===== src/rtl/adder_pipe.sv =====
// Pipelined add/subtract unit: one CHUNK-bit slice per stage, slice carry registered
// between stages, valid/ready on both sides with a whole-pipe stall.
module adder_pipe #(
    parameter int unsigned WIDTH = 32,
    parameter int unsigned CHUNK = 8
) (
    input  logic             clk_i,
    input  logic             rst_i,
    input  logic             valid_i,
    output logic             ready_o,
    input  logic             sub_i,
    input  logic             carry_i,
    input  logic [WIDTH-1:0] a_i,
    input  logic [WIDTH-1:0] b_i,
    output logic             valid_o,
    input  logic             ready_i,
    output logic [WIDTH-1:0] res_o,
    output logic             carry_o,
    output logic             overflow_o,
    output logic             zero_o
);

    localparam int unsigned SAFE_CHUNK = (CHUNK >= 1) ? CHUNK : 1;
    localparam int unsigned STAGES     = (WIDTH / SAFE_CHUNK >= 1) ? WIDTH / SAFE_CHUNK : 1;
    localparam int unsigned LAST       = STAGES - 1;

    if (CHUNK < 1 || (WIDTH % SAFE_CHUNK) != 0) begin : g_param_check
        $fatal(1, "adder_pipe: WIDTH must be a nonzero multiple of CHUNK");
    end

    function automatic logic [CHUNK:0] add_slice(input logic [CHUNK-1:0] x,
                                                 input logic [CHUNK-1:0] y,
                                                 input logic             ci);
        return {1'b0, x} + {1'b0, y} + {{CHUNK{1'b0}}, ci};
    endfunction

    logic             v_q   [STAGES];
    logic             v_d   [STAGES];
    logic             c_q   [STAGES];
    logic             c_d   [STAGES];
    logic [WIDTH-1:0] a_q   [STAGES];
    logic [WIDTH-1:0] a_d   [STAGES];
    logic [WIDTH-1:0] b_q   [STAGES];
    logic [WIDTH-1:0] b_d   [STAGES];
    logic [WIDTH-1:0] r_q   [STAGES];
    logic [WIDTH-1:0] r_d   [STAGES];
    logic [CHUNK:0]   slice_sum [STAGES];
    logic [WIDTH-1:0] b_eff;
    logic             cin;
    logic             en;

    assign en      = ready_i | ~v_q[LAST];
    assign ready_o = en;
    assign b_eff   = sub_i ? ~b_i : b_i;
    assign cin     = sub_i | carry_i;

    always_comb begin
        slice_sum[0]             = add_slice(a_i[CHUNK-1:0], b_eff[CHUNK-1:0], cin);
        v_d[0]                   = valid_i;
        a_d[0]                   = a_i;
        b_d[0]                   = b_eff;
        r_d[0]                   = '0;
        r_d[0][CHUNK-1:0]        = slice_sum[0][CHUNK-1:0];
        c_d[0]                   = slice_sum[0][CHUNK];
        for (int k = 1; k < STAGES; k++) begin
            slice_sum[k] = add_slice(a_q[k-1][k*CHUNK +: CHUNK], b_q[k-1][k*CHUNK +: CHUNK],
                                     c_q[k-1]);
            v_d[k]                   = v_q[k-1];
            a_d[k]                   = a_q[k-1];
            b_d[k]                   = b_q[k-1];
            r_d[k]                   = r_q[k-1];
            r_d[k][k*CHUNK +: CHUNK] = slice_sum[k][CHUNK-1:0];
            c_d[k]                   = slice_sum[k][CHUNK];
        end
    end

    // Only the valid bits need reset; the outputs are gated by the final valid bit.
    always_ff @(posedge clk_i) begin
        if (rst_i) begin
            for (int k = 0; k < STAGES; k++) begin
                v_q[k] <= 1'b0;
            end
        end else if (en) begin
            for (int k = 0; k < STAGES; k++) begin
                v_q[k] <= v_d[k];
                a_q[k] <= a_d[k];
                b_q[k] <= b_d[k];
                r_q[k] <= r_d[k];
                c_q[k] <= c_d[k];
            end
        end
    end

    assign valid_o    = v_q[LAST];
    assign res_o      = valid_o ? r_q[LAST] : '0;
    assign carry_o    = valid_o & c_q[LAST];
    assign overflow_o = valid_o & (a_q[LAST][WIDTH-1] == b_q[LAST][WIDTH-1])
                                & (r_q[LAST][WIDTH-1] != a_q[LAST][WIDTH-1]);
    assign zero_o     = ~|res_o;

endmodule


===== config.mk =====
export PLATFORM = asap7
export DESIGN_NAME = adder_pipe
export DESIGN_NICKNAME = d
export VERILOG_FILES = /design/src/rtl/adder_pipe.sv
export SDC_FILE = /design/constraint.sdc
export NUM_CORES = 1
export LEC_CHECK = 0
export ABC_AREA = 1
export BUFFER_PORTS_ARGS = -buffer_cell BUFx2_ASAP7_75t_R
export CAP_MARGIN = 40
export CORE_ASPECT_RATIO = 0.7
export CORE_MARGIN = 0.5
export CORE_UTILIZATION = 30
export CORNER = TC
export DETAILED_ROUTE_END_ITERATION = 7
export GPL_TIMING_DRIVEN = 0
export PLACE_DENSITY = 0.47
export SYNTH_ARGS = -nofsm -noshare
export SYNTH_HDL_FRONTEND = slang
export SYNTH_SLANG_ARGS = --single-unit

===== constraint.sdc =====
# times in ps, capacitances in fF
create_clock -name clk_i -period 370 [get_ports clk_i]
set_input_delay 74 -clock clk_i [delete_from_list [all_inputs] [get_ports clk_i]]
set_output_delay 74 -clock clk_i [all_outputs]
set_load 1 [all_outputs]

==> summary.md, run 1 <==
| Metric | Value |
|---|---|
| NumNets Final | approximately 1200 |
| DR WL/cell | between 2 and 2.5 µm |
| Critical path fanouts, max | 7 |
| Post-synth top area share | between 40 and 50% |
| Cts bufs inserted | 17 |
| Slowest stage delay, CP | 53 ps |
| Share of cells above drive strength 1 | between 20% and 30% |
| Synth cell count leaders | NOR2x1, DFFHQNx1, AO21x1, INVx1, XOR2x2 |
| CP Launch Type | flip-flop |
| Most common cell on crit path | BUFx6f |
| Final setup violating endpoints | 1 |
| Worst Path Arrival | ~320 ps |
| TritonCTS clock tree | done |
| Tmin final | just under 400 ps |
| Setup Skew | about 7 ps |
| Violated checks | negative setup slack |
| Max-cap violations | 0 |
| Mapped Cells | ~950 |
| Unrepaired setup endpoints after global routing | yes |
| All-Layer GR Usage | 7.67% |
| Power Dens Cells | ~14000 nW/µm² |
| Mapped Avg Cell Area | about 0.13 µm² |
| Post-synthesis sequential area ratio | approximately 43% |
| Routability congestion estimate | 0.531 |
| Initial DRT Pass Iterations | 4 |
| Largest net degree at the start of global routing | 17 |
| # port buffers | between 100 and 150 |
| Die Y | between 15 and 20 µm |
| Worst Slack Setup Final | -23.7 ps |
| Critical Path End Type | output pin |
| Yosys reg bits | 186 |
| DR iter-0 viols | around 130 |
| Power, Total | around 0.002 W |
| Number of H-tree levels | 4 |
| Worst-path cell chain | BUFx6f, BUFx6f, NOR2x2, OR2x2, OR3x1, OR4x1, NOR3x1, BUFx3 |
| Worst slew margin | 73.4% |
| Top_reg_cell synth | DFFHQNx1 |
| Final hold violations | 0 |
| Root buf cell | BUFx8 |
| Peak Freq | between 2000 and 3000 MHz |
| Vias in the first global route | 7187 |
| DRC violations left | 0 |
| First-pass GRT wire length | approximately 4200 µm |
| Total core area | 415 µm² |
| Syn_nets | between 1000 and 1500 |
| Syn-to-layout area delta | 16.5% |
| Pre-CTS setup slack | -25.2 ps |
| Vias per cell | 6.60 |
| Syn. warnings | 1 |
| Worst-Skew Late Latency | just over 80 ps |
| Post-synth cell types | 33 |
| Count leader, synth | NOR2x1 |
| Site Rows | 63 |
| Total Wirelength | 2830 µm |
| Final slew viol count | 0 |
| DIE AREA | about 460 µm² |
| Clock buffer depth | 2 |
| Total clock sinks | 186 |
| Status | complete, but fails checks |
| Slowest stage cell, crit path | DFFHQNx1 |
| Async SR Flop Fraction | 0% |
| # IOs | between 100 and 150 |
| Post-DP HPWL | about 2200 µm |
| Worst vdd ir | 4530 µV |
| Gr ovfl total | 0 |
| Slew @ Worst Pin | 85.3 ps |
| DR vias | 8011 |
| Ant. Diodes | 0 |
| Clk pin slew, worst setup/hold paths | 15 ps |
| Starting Density | between 30 and 40% |
| ANT nets after route | 0 |
| CP required | slightly below 300 ps |
| Die Span X | about 25 µm |
| Worst Hold Class | in2reg |
| Post-synth top area cell | DFFHQNx1 |
| Final worst-path cycle share | 106% |
| Kind of critical path | reg2out |
| Post-synthesis cell area | around 130 µm² |
| Lkg Pwr | between 100 and 150 nW |
| Synth area leaders | DFFHQNx1, NOR2x1, AO21x1, XOR2x2, OAI21x1 |
==> power by group <==
group | total, W | internal (W) | switching [W]
combinational | 0.000448 | 0.000224 | 0.000224
clock | 0.000676 | 0.000415 | 0.000261
sequential | 0.000877 | 0.000782 | 0.0000954
==> registers in the layout (all words and copies together) (netlist names) <==
register  flops
v_q           4
r_q          80
a_q          49
c_q           4
b_q          49
==> final cells by class <==
| class | instances | area (µm²) |
|---|---|---|
| inverters | 92 | 4.05 |
| flip-flops and latches | 186 | 54.2 |
| plain buffers | 51 | 4.45 |
| fillers | 2018 | 269 |
| multi-input cells | 617 | 63.6 |
| clock inverters | 8 | 1.18 |
| repair buffers | 109 | 8.16 |
| well taps | 126 | 3.67 |
| clock buffers | 24 | 7.03 |
==> layer usage <==
| layer | track usage (%) | share of wire, % | wire length [µm] | vias up |
|---|---|---|---|---|
| M4 | 2.72 | 5.9 | 166 | 74 |
| M5 | 1.23 | 1.3 | 38 | 0 |
| M1 | - | - | - | 3249 |
| M6 | 0 | 0 | 0 | 0 |
| M2 | 22.0 | 54 | 1530 | 4411 |
| M3 | 12.0 | 39 | 1100 | 277 |
| M7 | 0 | 0 | 0 | - |
==> per-stage QoR <==
step	cells	utilization (%)	instance area (µm²)	hold WS [ps]	setup TNS [ps]
after CTS	1213	35.2	146	12.0	-30.7
after detailed placement	1177	33.0	137	51.8	-81.0
after global routing	1213	35.3	146	10.9	-39.1
final	1213	35.3	146	14.6	-23.7
after global placement	1177	33.0	137	51.2	-75.1
after floorplan	946	-	126	49.8	0
==> worst max-delay path: cells and delay by family, from the launching register on <==
family	cells	cell delay [ps]
buffers and inverters	3	65
DFF	1	53
and+or+nand+nor	5	119
==> worst paths after layout <==
kind	cells after the start	slack (ps)	end	start
worst min-delay path	2	15	a_q[0][13]	a_i[13]
worst min register to register	1	49	a_q[1][22]	a_q[0][22]
worst max register to register	10	52	r_q[1][13]	b_q[0][8]
worst max-delay path	8	-24	zero_o	v_q[3]
==> cells by family (layout without fill, tap and decap cells) <==
| logic type | count (synthesis) | after routing | share of synthesized area [%] |
|---|---|---|---|
| and+or+nand+nor | 286 | 286 | 20.4 |
| AOI/OAI and AO/OA | 254 | 254 | 19.7 |
| DFF | 186 | 186 | 43.2 |
| buffers and inverters | 143 | 284 | 6.47 |
| xor gates and xnor gates | 65 | 65 | 8.37 |
| adders and majority gates | 12 | 12 | 1.89 |
==> cell usage in the layout (no fill, tap or decap), drive strengths merged <==
cell / synthesis / layout
NOR2: 201 / 201
DFFHQN: 186 / 186
BUF: 51 / 184
AO21: 173 / 173
INV: 92 / 98
XOR2: 55 / 55
OAI21: 42 / 42
NAND2: 32 / 32
OR3: 23 / 23
AOI21: 16 / 16
FA: 11 / 11
OA21: 10 / 10
XNOR2: 10 / 10
AND2: 8 / 8
AND3: 6 / 6
OR4: 6 / 6
OAI22: 6 / 6
OR2: 3 / 3
NAND3: 3 / 3
AO22: 3 / 3
OR5: 2 / 2
NOR3: 2 / 2
OA211: 2 / 2
AOI22: 2 / 2
CKINVDC: 0 / 2
MAJ: 1 / 1
==> timing repair <==
item | 4_1_cts | 5_1_grt
resized for setup | 13 | 1
cloned | 2 | 0
pin swaps | 3 | 2
endpoints found under the setup margin | 1 | 1
setup buffers | 2 | 0
hold buffers | 0 | 0
(Power assumes the default switching activity.)
==> run 2: changes to the inputs <==
- CORE_MARGIN: 0.5 -> 0.75
==> run 2 against run 1 <==
The flow still finishes with violations (negative setup slack). Via count unchanged. Final area down 0.98%. Flip-flop and latch count unchanged. Sequential power about the same. Worst hold slack better by 1.1 ps. Clock-buffer cell count down 1. Sequential share of layout area up 0.37 points. Wire length down 1.4%. Power down 3.9%. Critical path depth down 1. Utilization down 0.34 points. Largest cell class unchanged.
==> summary.md, run 2 (same netlist as run 1, synthesis figures left out) <==
| Metric | Value |
|---|---|
| FF-to-FF setup slack | 52 ps (about the same) |
| Routability congestion estimate | 0.540 (+1.6%) |
| Site Rows | 63 (unchanged) |
| Critical path fanouts, max | 7 (unchanged) |
| DRC violations left | 0 (unchanged) |
| Starting Density | 30.3% (unchanged) |
| Area of the multi-input gates | 63.6 µm² (about the same) |
| Worst Path Arrival | 315 ps (-5 ps) |
| Final slew viol count | 0 (unchanged) |
| Post-DP HPWL | 2190 µm (+1.5%) |
| Final hold slack | 15.7 ps (+1.10 ps) |
| Vias per cell | 6.61 (about the same) |
| Unrepaired setup endpoints after global routing | yes |
| Biggest register | r_q |
| Worst Slack Setup Final | -18.7 ps (+5.07 ps) |
| First-pass GRT wire length | 4140 µm (-1.2%) |
| M2 wire length | 1510 µm (-1.4%) |
| Routed wl M3 | 1100 µm (+0.55%) |
| Largest net degree at the start of global routing | 17 (unchanged) |
| Root buf cell | BUFx8 |
| Max-cap violations | 0 (unchanged) |
| Tmin final | 389 ps (-5.07 ps) |
| Seq. cell area | 54.2 µm² (unchanged) |
| Reg2reg start | b_q[0][8] |
| Gr ovfl total | 0 (unchanged) |
| Final core utilization | 34.9% (-0.34 points) |
| Worst-Skew Late Latency | 80 ps (about the same) |
| Min-delay src | a_i[29] |
| Most common cell after layout, fill and taps aside | NOR2x1 |
| Critical Path End Type | output pin |
| DR iter-0 viols | 112 (-15%) |
| Lkg Pwr | 119 nW (-1.6%) |
| Total core area | 415 µm² (unchanged) |
| Power Dens Cells | 13300 nW/µm² (-3.0%) |
| Die Y | 18.6 µm (+2.8%) |
| TritonCTS clock tree | done |
| # IOs | 107 (unchanged) |
| Share of cells above drive strength 1 | 26.3% (about the same) |
| Ant. Diodes | 0 (unchanged) |
| Cts bufs inserted | 17 (unchanged) |
| Max reg flops | 80 (unchanged) |
| DIE AREA | 483 µm² (+4.8%) |
| # port buffers | 105 (unchanged) |
| DR vias | 8011 (unchanged) |
| Initial DRT Pass Iterations | 2 (-2) |
| Violated checks | negative setup slack |
| Total Wirelength | 2790 µm (-1.4%) |
| Final setup violating endpoints | 1 (unchanged) |
| Syn-to-layout area delta | 15.3% |
| Setup Skew | 7.01 ps (+0.158 ps) |
| ANT nets after route | 0 (unchanged) |
| Top flop regs | r_q x80, a_q x49, b_q x49 |
| Setup TNS | -18.7 ps (+5.07 ps) |
| Worst slew margin | 72.2% (-1.1 points) |
| Pre-CTS setup slack | -25.8 ps (-0.614 ps) |
| Vias in the first global route | 7271 (+1.2%) |
| All-Layer GR Usage | 7.16% (-0.51 points) |
| Die Span X | 26.0 µm (+2.0%) |
| Clock buffer depth | 2 (unchanged) |
| DR WL/cell | 2.30 µm (-1.3%) |
| Final worst-path cycle share | 105% (-1.4 points) |
| Clk pin slew, worst setup/hold paths | 14 ps (about the same) |
| Worst Setup SP | v_q[3] |
| Peak Freq | 2570 MHz (+1.3%) |
| Number of H-tree levels | 4 (unchanged) |
| Status | complete, but fails checks |
| CP Launch Type | flip-flop |
| Kind of critical path | reg2out |
| Slew @ Worst Pin | 88.9 ps (+3.66 ps) |
| NumNets Final | 1155 (unchanged) |
| Worst Hold Class | in2reg |
| Total clock sinks | 186 (unchanged) |
| Worst vdd ir | 4290 µV (-5.2%) |
| Fill count | 2070 (+2.6%) |
| M4 Wirelength | 136 µm (-18%) |
| Most frequent cells in the layout | NOR2x1, DFFHQNx1, AO21x1, BUFx2, INVx1 |
| Final hold violations | 0 (unchanged) |
| CP required | 296 ps (about the same) |
==> run 2: cell types whose count changed in the layout (fill, tap and decap cells not counted) <==
cell	previous run	this run
BUFx10	3	1
BUFx2	145	147
BUFx24	2	0
BUFx4f	5	7
CKINVDCx5p33	2	0
INVx5	2	4
BUFx6f	5	4
NOR2x1	194	193
NOR2x2	7	8
==> run 2: what timing repair did <==
action                                  CTS  global route
hold buffers                              0             0
cloned                                    2             0
endpoints found under the hold margin     0             0
resized for setup                        11             3
setup buffers                             2             0
pin swaps                                 3             3
endpoints found under the setup margin    1             1
==> run 2: final cells by class <==
class	instances	area share (%)
tap	126	2.54
sequential	186	37.4
multi-input combinational	617	43.9
clock inverter	8	0.513
buffer	51	3.07
clock buffer	23	4.14
inverter	92	2.80
timing repair buffer	109	5.61
==> run 2: worst max-delay path, cell delays in order, from the launching register on <==
cell	delay, ps
DFFHQNx1	53
BUFx6f	26
BUFx12f	22
NOR2x1	14
OR4x1	44
OR4x1	43
NOR3x1	13
BUFx3	19
==> run 2: metal layers <==
layer / global-route usage [%] / part of all wire, %
M3: 11.6 / 39
M2: 20.2 / 54
M6: 0 / 0
M4: 2.12 / 4.9
M7: 0 / 0
M5: 1.32 / 1.6
==> run 2: through the flow <==
| step | cell area [µm²] | total power, W | cells |
|---|---|---|---|
| final | 145 | 0.00192 | 1212 |
| after floorplan | 126 | 0.00126 | 946 |
| after CTS | 145 | 0.00193 | 1212 |
| after global placement | 137 | 0.00134 | 1177 |
| after global routing | 145 | 0.00198 | 1212 |
| after detailed placement | 137 | 0.00134 | 1177 |
==> run 2: worst paths after layout <==
kind,end,depth (start not counted)
worst max-delay path,zero_o,7
worst min-delay path,a_q[0][29],2
worst max register to register,r_q[1][10],8
worst min register to register,a_q[1][31],1
==> run 2: report_power, final <==
group | internal (W) | switching [W] | leakage (nW)
sequential | 0.000782 | 0.0000941 | 42.6
clock | 0.000348 | 0.000249 | 10.2
combinational | 0.000224 | 0.000225 | 66.4
total | 0.00135 | 0.000568 | 119
==> run 3: changes to the inputs <==
--- a/constraint.sdc
+++ b/constraint.sdc
@@ -3,3 +3,3 @@
 set_input_delay 74 -clock clk_i [delete_from_list [all_inputs] [get_ports clk_i]]
 set_output_delay 74 -clock clk_i [all_outputs]
-set_load 1 [all_outputs]
+set_load 0.5 [all_outputs]
==> run 3 against run 2 <==
Non-clock buffer count rose by 3. Power barely moved. The run still ends with negative setup slack unresolved. Highest routed layer unchanged. Critical path depth did not move. Clock power barely moved. Sequential power barely moved. Die area did not move. Clock skew fell by 0.29 ps. First-iteration DRC count fell by 0.89%. Combinational power barely moved.
==> summary.md, run 3 (same netlist as run 1, synthesis figures left out) <==
| Metric | Value |
|---|---|
| Status | complete, but fails checks |
| Violated checks | negative setup slack |
| Hold-fix buffers, CTS | 0 (unchanged) |
| Worst-Skew Late Latency | 79 ps (about the same) |
| TritonCTS clock tree | done |
| Power, Total | 0.00192 W (about the same) |
| Switching share of power | 29.6% (about the same) |
| Total clock sinks | 186 (unchanged) |
| Worst reg2reg path endpoint | r_q[1][10] |
| Final non-filler cell total | 1215 (+0.25%) |
| NumNets Final | 1158 (+0.26%) |
| # IOs | 107 (unchanged) |
| Critical path fanouts, max | 7 (unchanged) |
| Min-delay src | a_i[29] |
| DIE AREA | 483 µm² (unchanged) |
| Biggest register | r_q |
| Top flop regs | r_q x80, a_q x49, b_q x49 |
| Routability congestion estimate | 0.540 (unchanged) |
| CP Launch Type | flip-flop |
| Most frequent cells in the layout | NOR2x1, DFFHQNx1, AO21x1, BUFx2, INVx1 |
| Final hold slack | 15.7 ps (+0.0138 ps) |
| DR WL/cell | 2.30 µm (-0.14%) |
| Die Span X | 26.0 µm (unchanged) |
| Reg2reg start | b_q[0][8] |
| Worst slew margin | 72.4% (+0.16 points) |
| Kind of critical path | reg2out |
| Tmin final | 393 ps (+3.86 ps) |
| Largest net degree at the start of global routing | 17 (unchanged) |
| Critical Path End Type | output pin |
| Worst hold endpoint | a_q[0][29] |
| First-pass GRT wire length | 4120 µm (-0.43%) |
| Max-cap violations | 0 (unchanged) |
| Psw | 0.000568 W (about the same) |
| Cts bufs inserted | 17 (unchanged) |
| Worst Hold Class | in2reg |
| All-Layer GR Usage | 7.12% (-0.037 points) |
| Total Wirelength | 2800 µm (+0.11%) |
| Worst Slack Setup Final | -22.5 ps (-3.86 ps) |
| Post-DP HPWL | 2190 µm (unchanged) |
| Slew @ Worst Pin | 88.4 ps (-0.499 ps) |
| Final hold violations | 0 (unchanged) |
| Gr ovfl total | 0 (unchanged) |
| Site Rows | 63 (unchanged) |
| Slowest stage delay, CP | 55 ps (+2 ps) |
| CP Buf/Inv Count | 3 (unchanged) |
| Cell Int Power | 0.00135 W (about the same) |
| Clock buffer depth | 2 (unchanged) |
| Fill count | 2066 (-0.19%) |
| Starting Density | 30.3% (unchanged) |
| Number of H-tree levels | 4 (unchanged) |
| DR vias | 8015 (+0.050%) |
| Crit-path leading delay family | simple AND/OR/NAND/NOR gates |
| DRC violations left | 0 (unchanged) |
| Worst Path Arrival | 319 ps (+4 ps) |
| Final worst-path cycle share | 106% (+1.0 points) |
| Final slew viol count | 0 (unchanged) |
| Syn-to-layout area delta | 15.6% |
| Worst-path cell chain | BUFx6f, BUFx12f, NOR2x2, OR3x1, OR5x1, NOR3x1, BUFx3 |
| Total core area | 415 µm² (unchanged) |
| # port buffers | 105 (unchanged) |
| Setup Skew | 6.72 ps (-0.289 ps) |
| Post-route cell area | 145 µm² (+0.22%) |
| Ant. Diodes | 0 (unchanged) |
| R2R cell count | 8 (unchanged) |
| Initial DRT Pass Iterations | 2 (unchanged) |
| Flop pwr share | 45.6% (about the same) |
| Hold depth | 2 (unchanged) |
| ANT nets after route | 0 (unchanged) |
| Unrepaired setup endpoints after global routing | yes |
| Clock share of power | 31.0% (about the same) |
| Vias per cell | 6.60 (-0.20%) |
| Dpl cells | 1177 (unchanged) |
| Slowest stage cell, crit path | OR5x1 |
| Clk pin slew, worst setup/hold paths | 14 ps (about the same) |
| FF-to-FF setup slack | 53 ps (about the same) |
| Setup TNS | -22.5 ps (-3.86 ps) |
| DR iter-0 viols | 111 (-0.89%) |
| Die Y | 18.6 µm (unchanged) |
| CP required | 296 ps (about the same) |
| Power Dens Cells | 13200 nW/µm² (-0.23%) |
| Share of cells above drive strength 1 | 26.6% (+0.29 points) |
| Root buf cell | BUFx8 |
| Most common cell after layout, fill and taps aside | NOR2x1 |
| Dpl cell area | 137 µm² (unchanged) |
| Lkg Pwr | 120 nW (+0.53%) |
| Vias in the first global route | 7248 (-0.32%) |
| Peak Freq | 2550 MHz (-0.98%) |
| Max reg flops | 80 (unchanged) |
| Final setup violating endpoints | 1 (unchanged) |
| Worst vdd ir | 4290 µV (about the same) |
| Comb power frac | 23.4% (about the same) |
[run 3: per-layer routing]
metal | wire [µm] | global-route usage [%] | up-vias
M1 | - | - | 3255
M2 | 1510 | 20.2 | 4412
M3 | 1110 | 11.4 | 282
M4 | 136 | 2.12 | 66
M5 | 44 | 1.32 | 0
M6 | 0 | 0 | 0
M7 | 0 | 0 | -
[run 3: worst max-delay path by stage]
stage / slack (ps) / endpoint / depth (start not counted) / from
after floorplan: 2 / r_q[0][4] / 10 / sub_i
after global placement: -24 / r_q[0][4] / 10 / sub_i
after detailed placement: -26 / r_q[0][4] / 10 / sub_i
after CTS: -28 / zero_o / 7 / v_q[3]
after global routing: -32 / zero_o / 7 / v_q[3]
final: -23 / zero_o / 7 / v_q[3]
[run 3: timing repair]
item / in CTS / in global routing
cloned: 0 / 2
setup buffers: 1 / 4
pin swaps: 0 / 5
gates resized for setup: 5 / 10
endpoints found under the setup margin: 1 / 1
[run 3: final cells by class]
cell class / count / area [µm²] / share of cell area (%)
Clock buffer: 23 / 6.01 / 4.14
Buffer: 51 / 4.45 / 3.06
Timing Repair Buffer: 112 / 8.40 / 5.78
Inverter: 92 / 4.05 / 2.79
Clock inverter: 8 / 0.744 / 0.512
Multi-Input combinational cell: 617 / 63.7 / 43.8
Sequential cell: 186 / 54.2 / 37.3
Tap cell: 126 / 3.67 / 2.53
[run 3: per-stage QoR]
step	utilization, %	worst slack (ps)
after floorplan	-	1.85
after global placement	33.0	-24.1
after detailed placement	33.0	-25.8
after CTS	34.7	-28.4
after global routing	35.0	-32.2
final	35.0	-22.5
[run 3: power groups by stage]
stage	registers [W]	logic [W]	clock network [W]
6_report	0.000876	0.000449	0.000596
5_1_grt	0.000883	0.000476	0.000623
2_1_floorplan	0.000877	0.000383	0
3_3_place_gp	0.000892	0.000447	0
3_5_place_dp	0.000891	0.000449	0
4_1_cts	0.000875	0.000451	0.000604
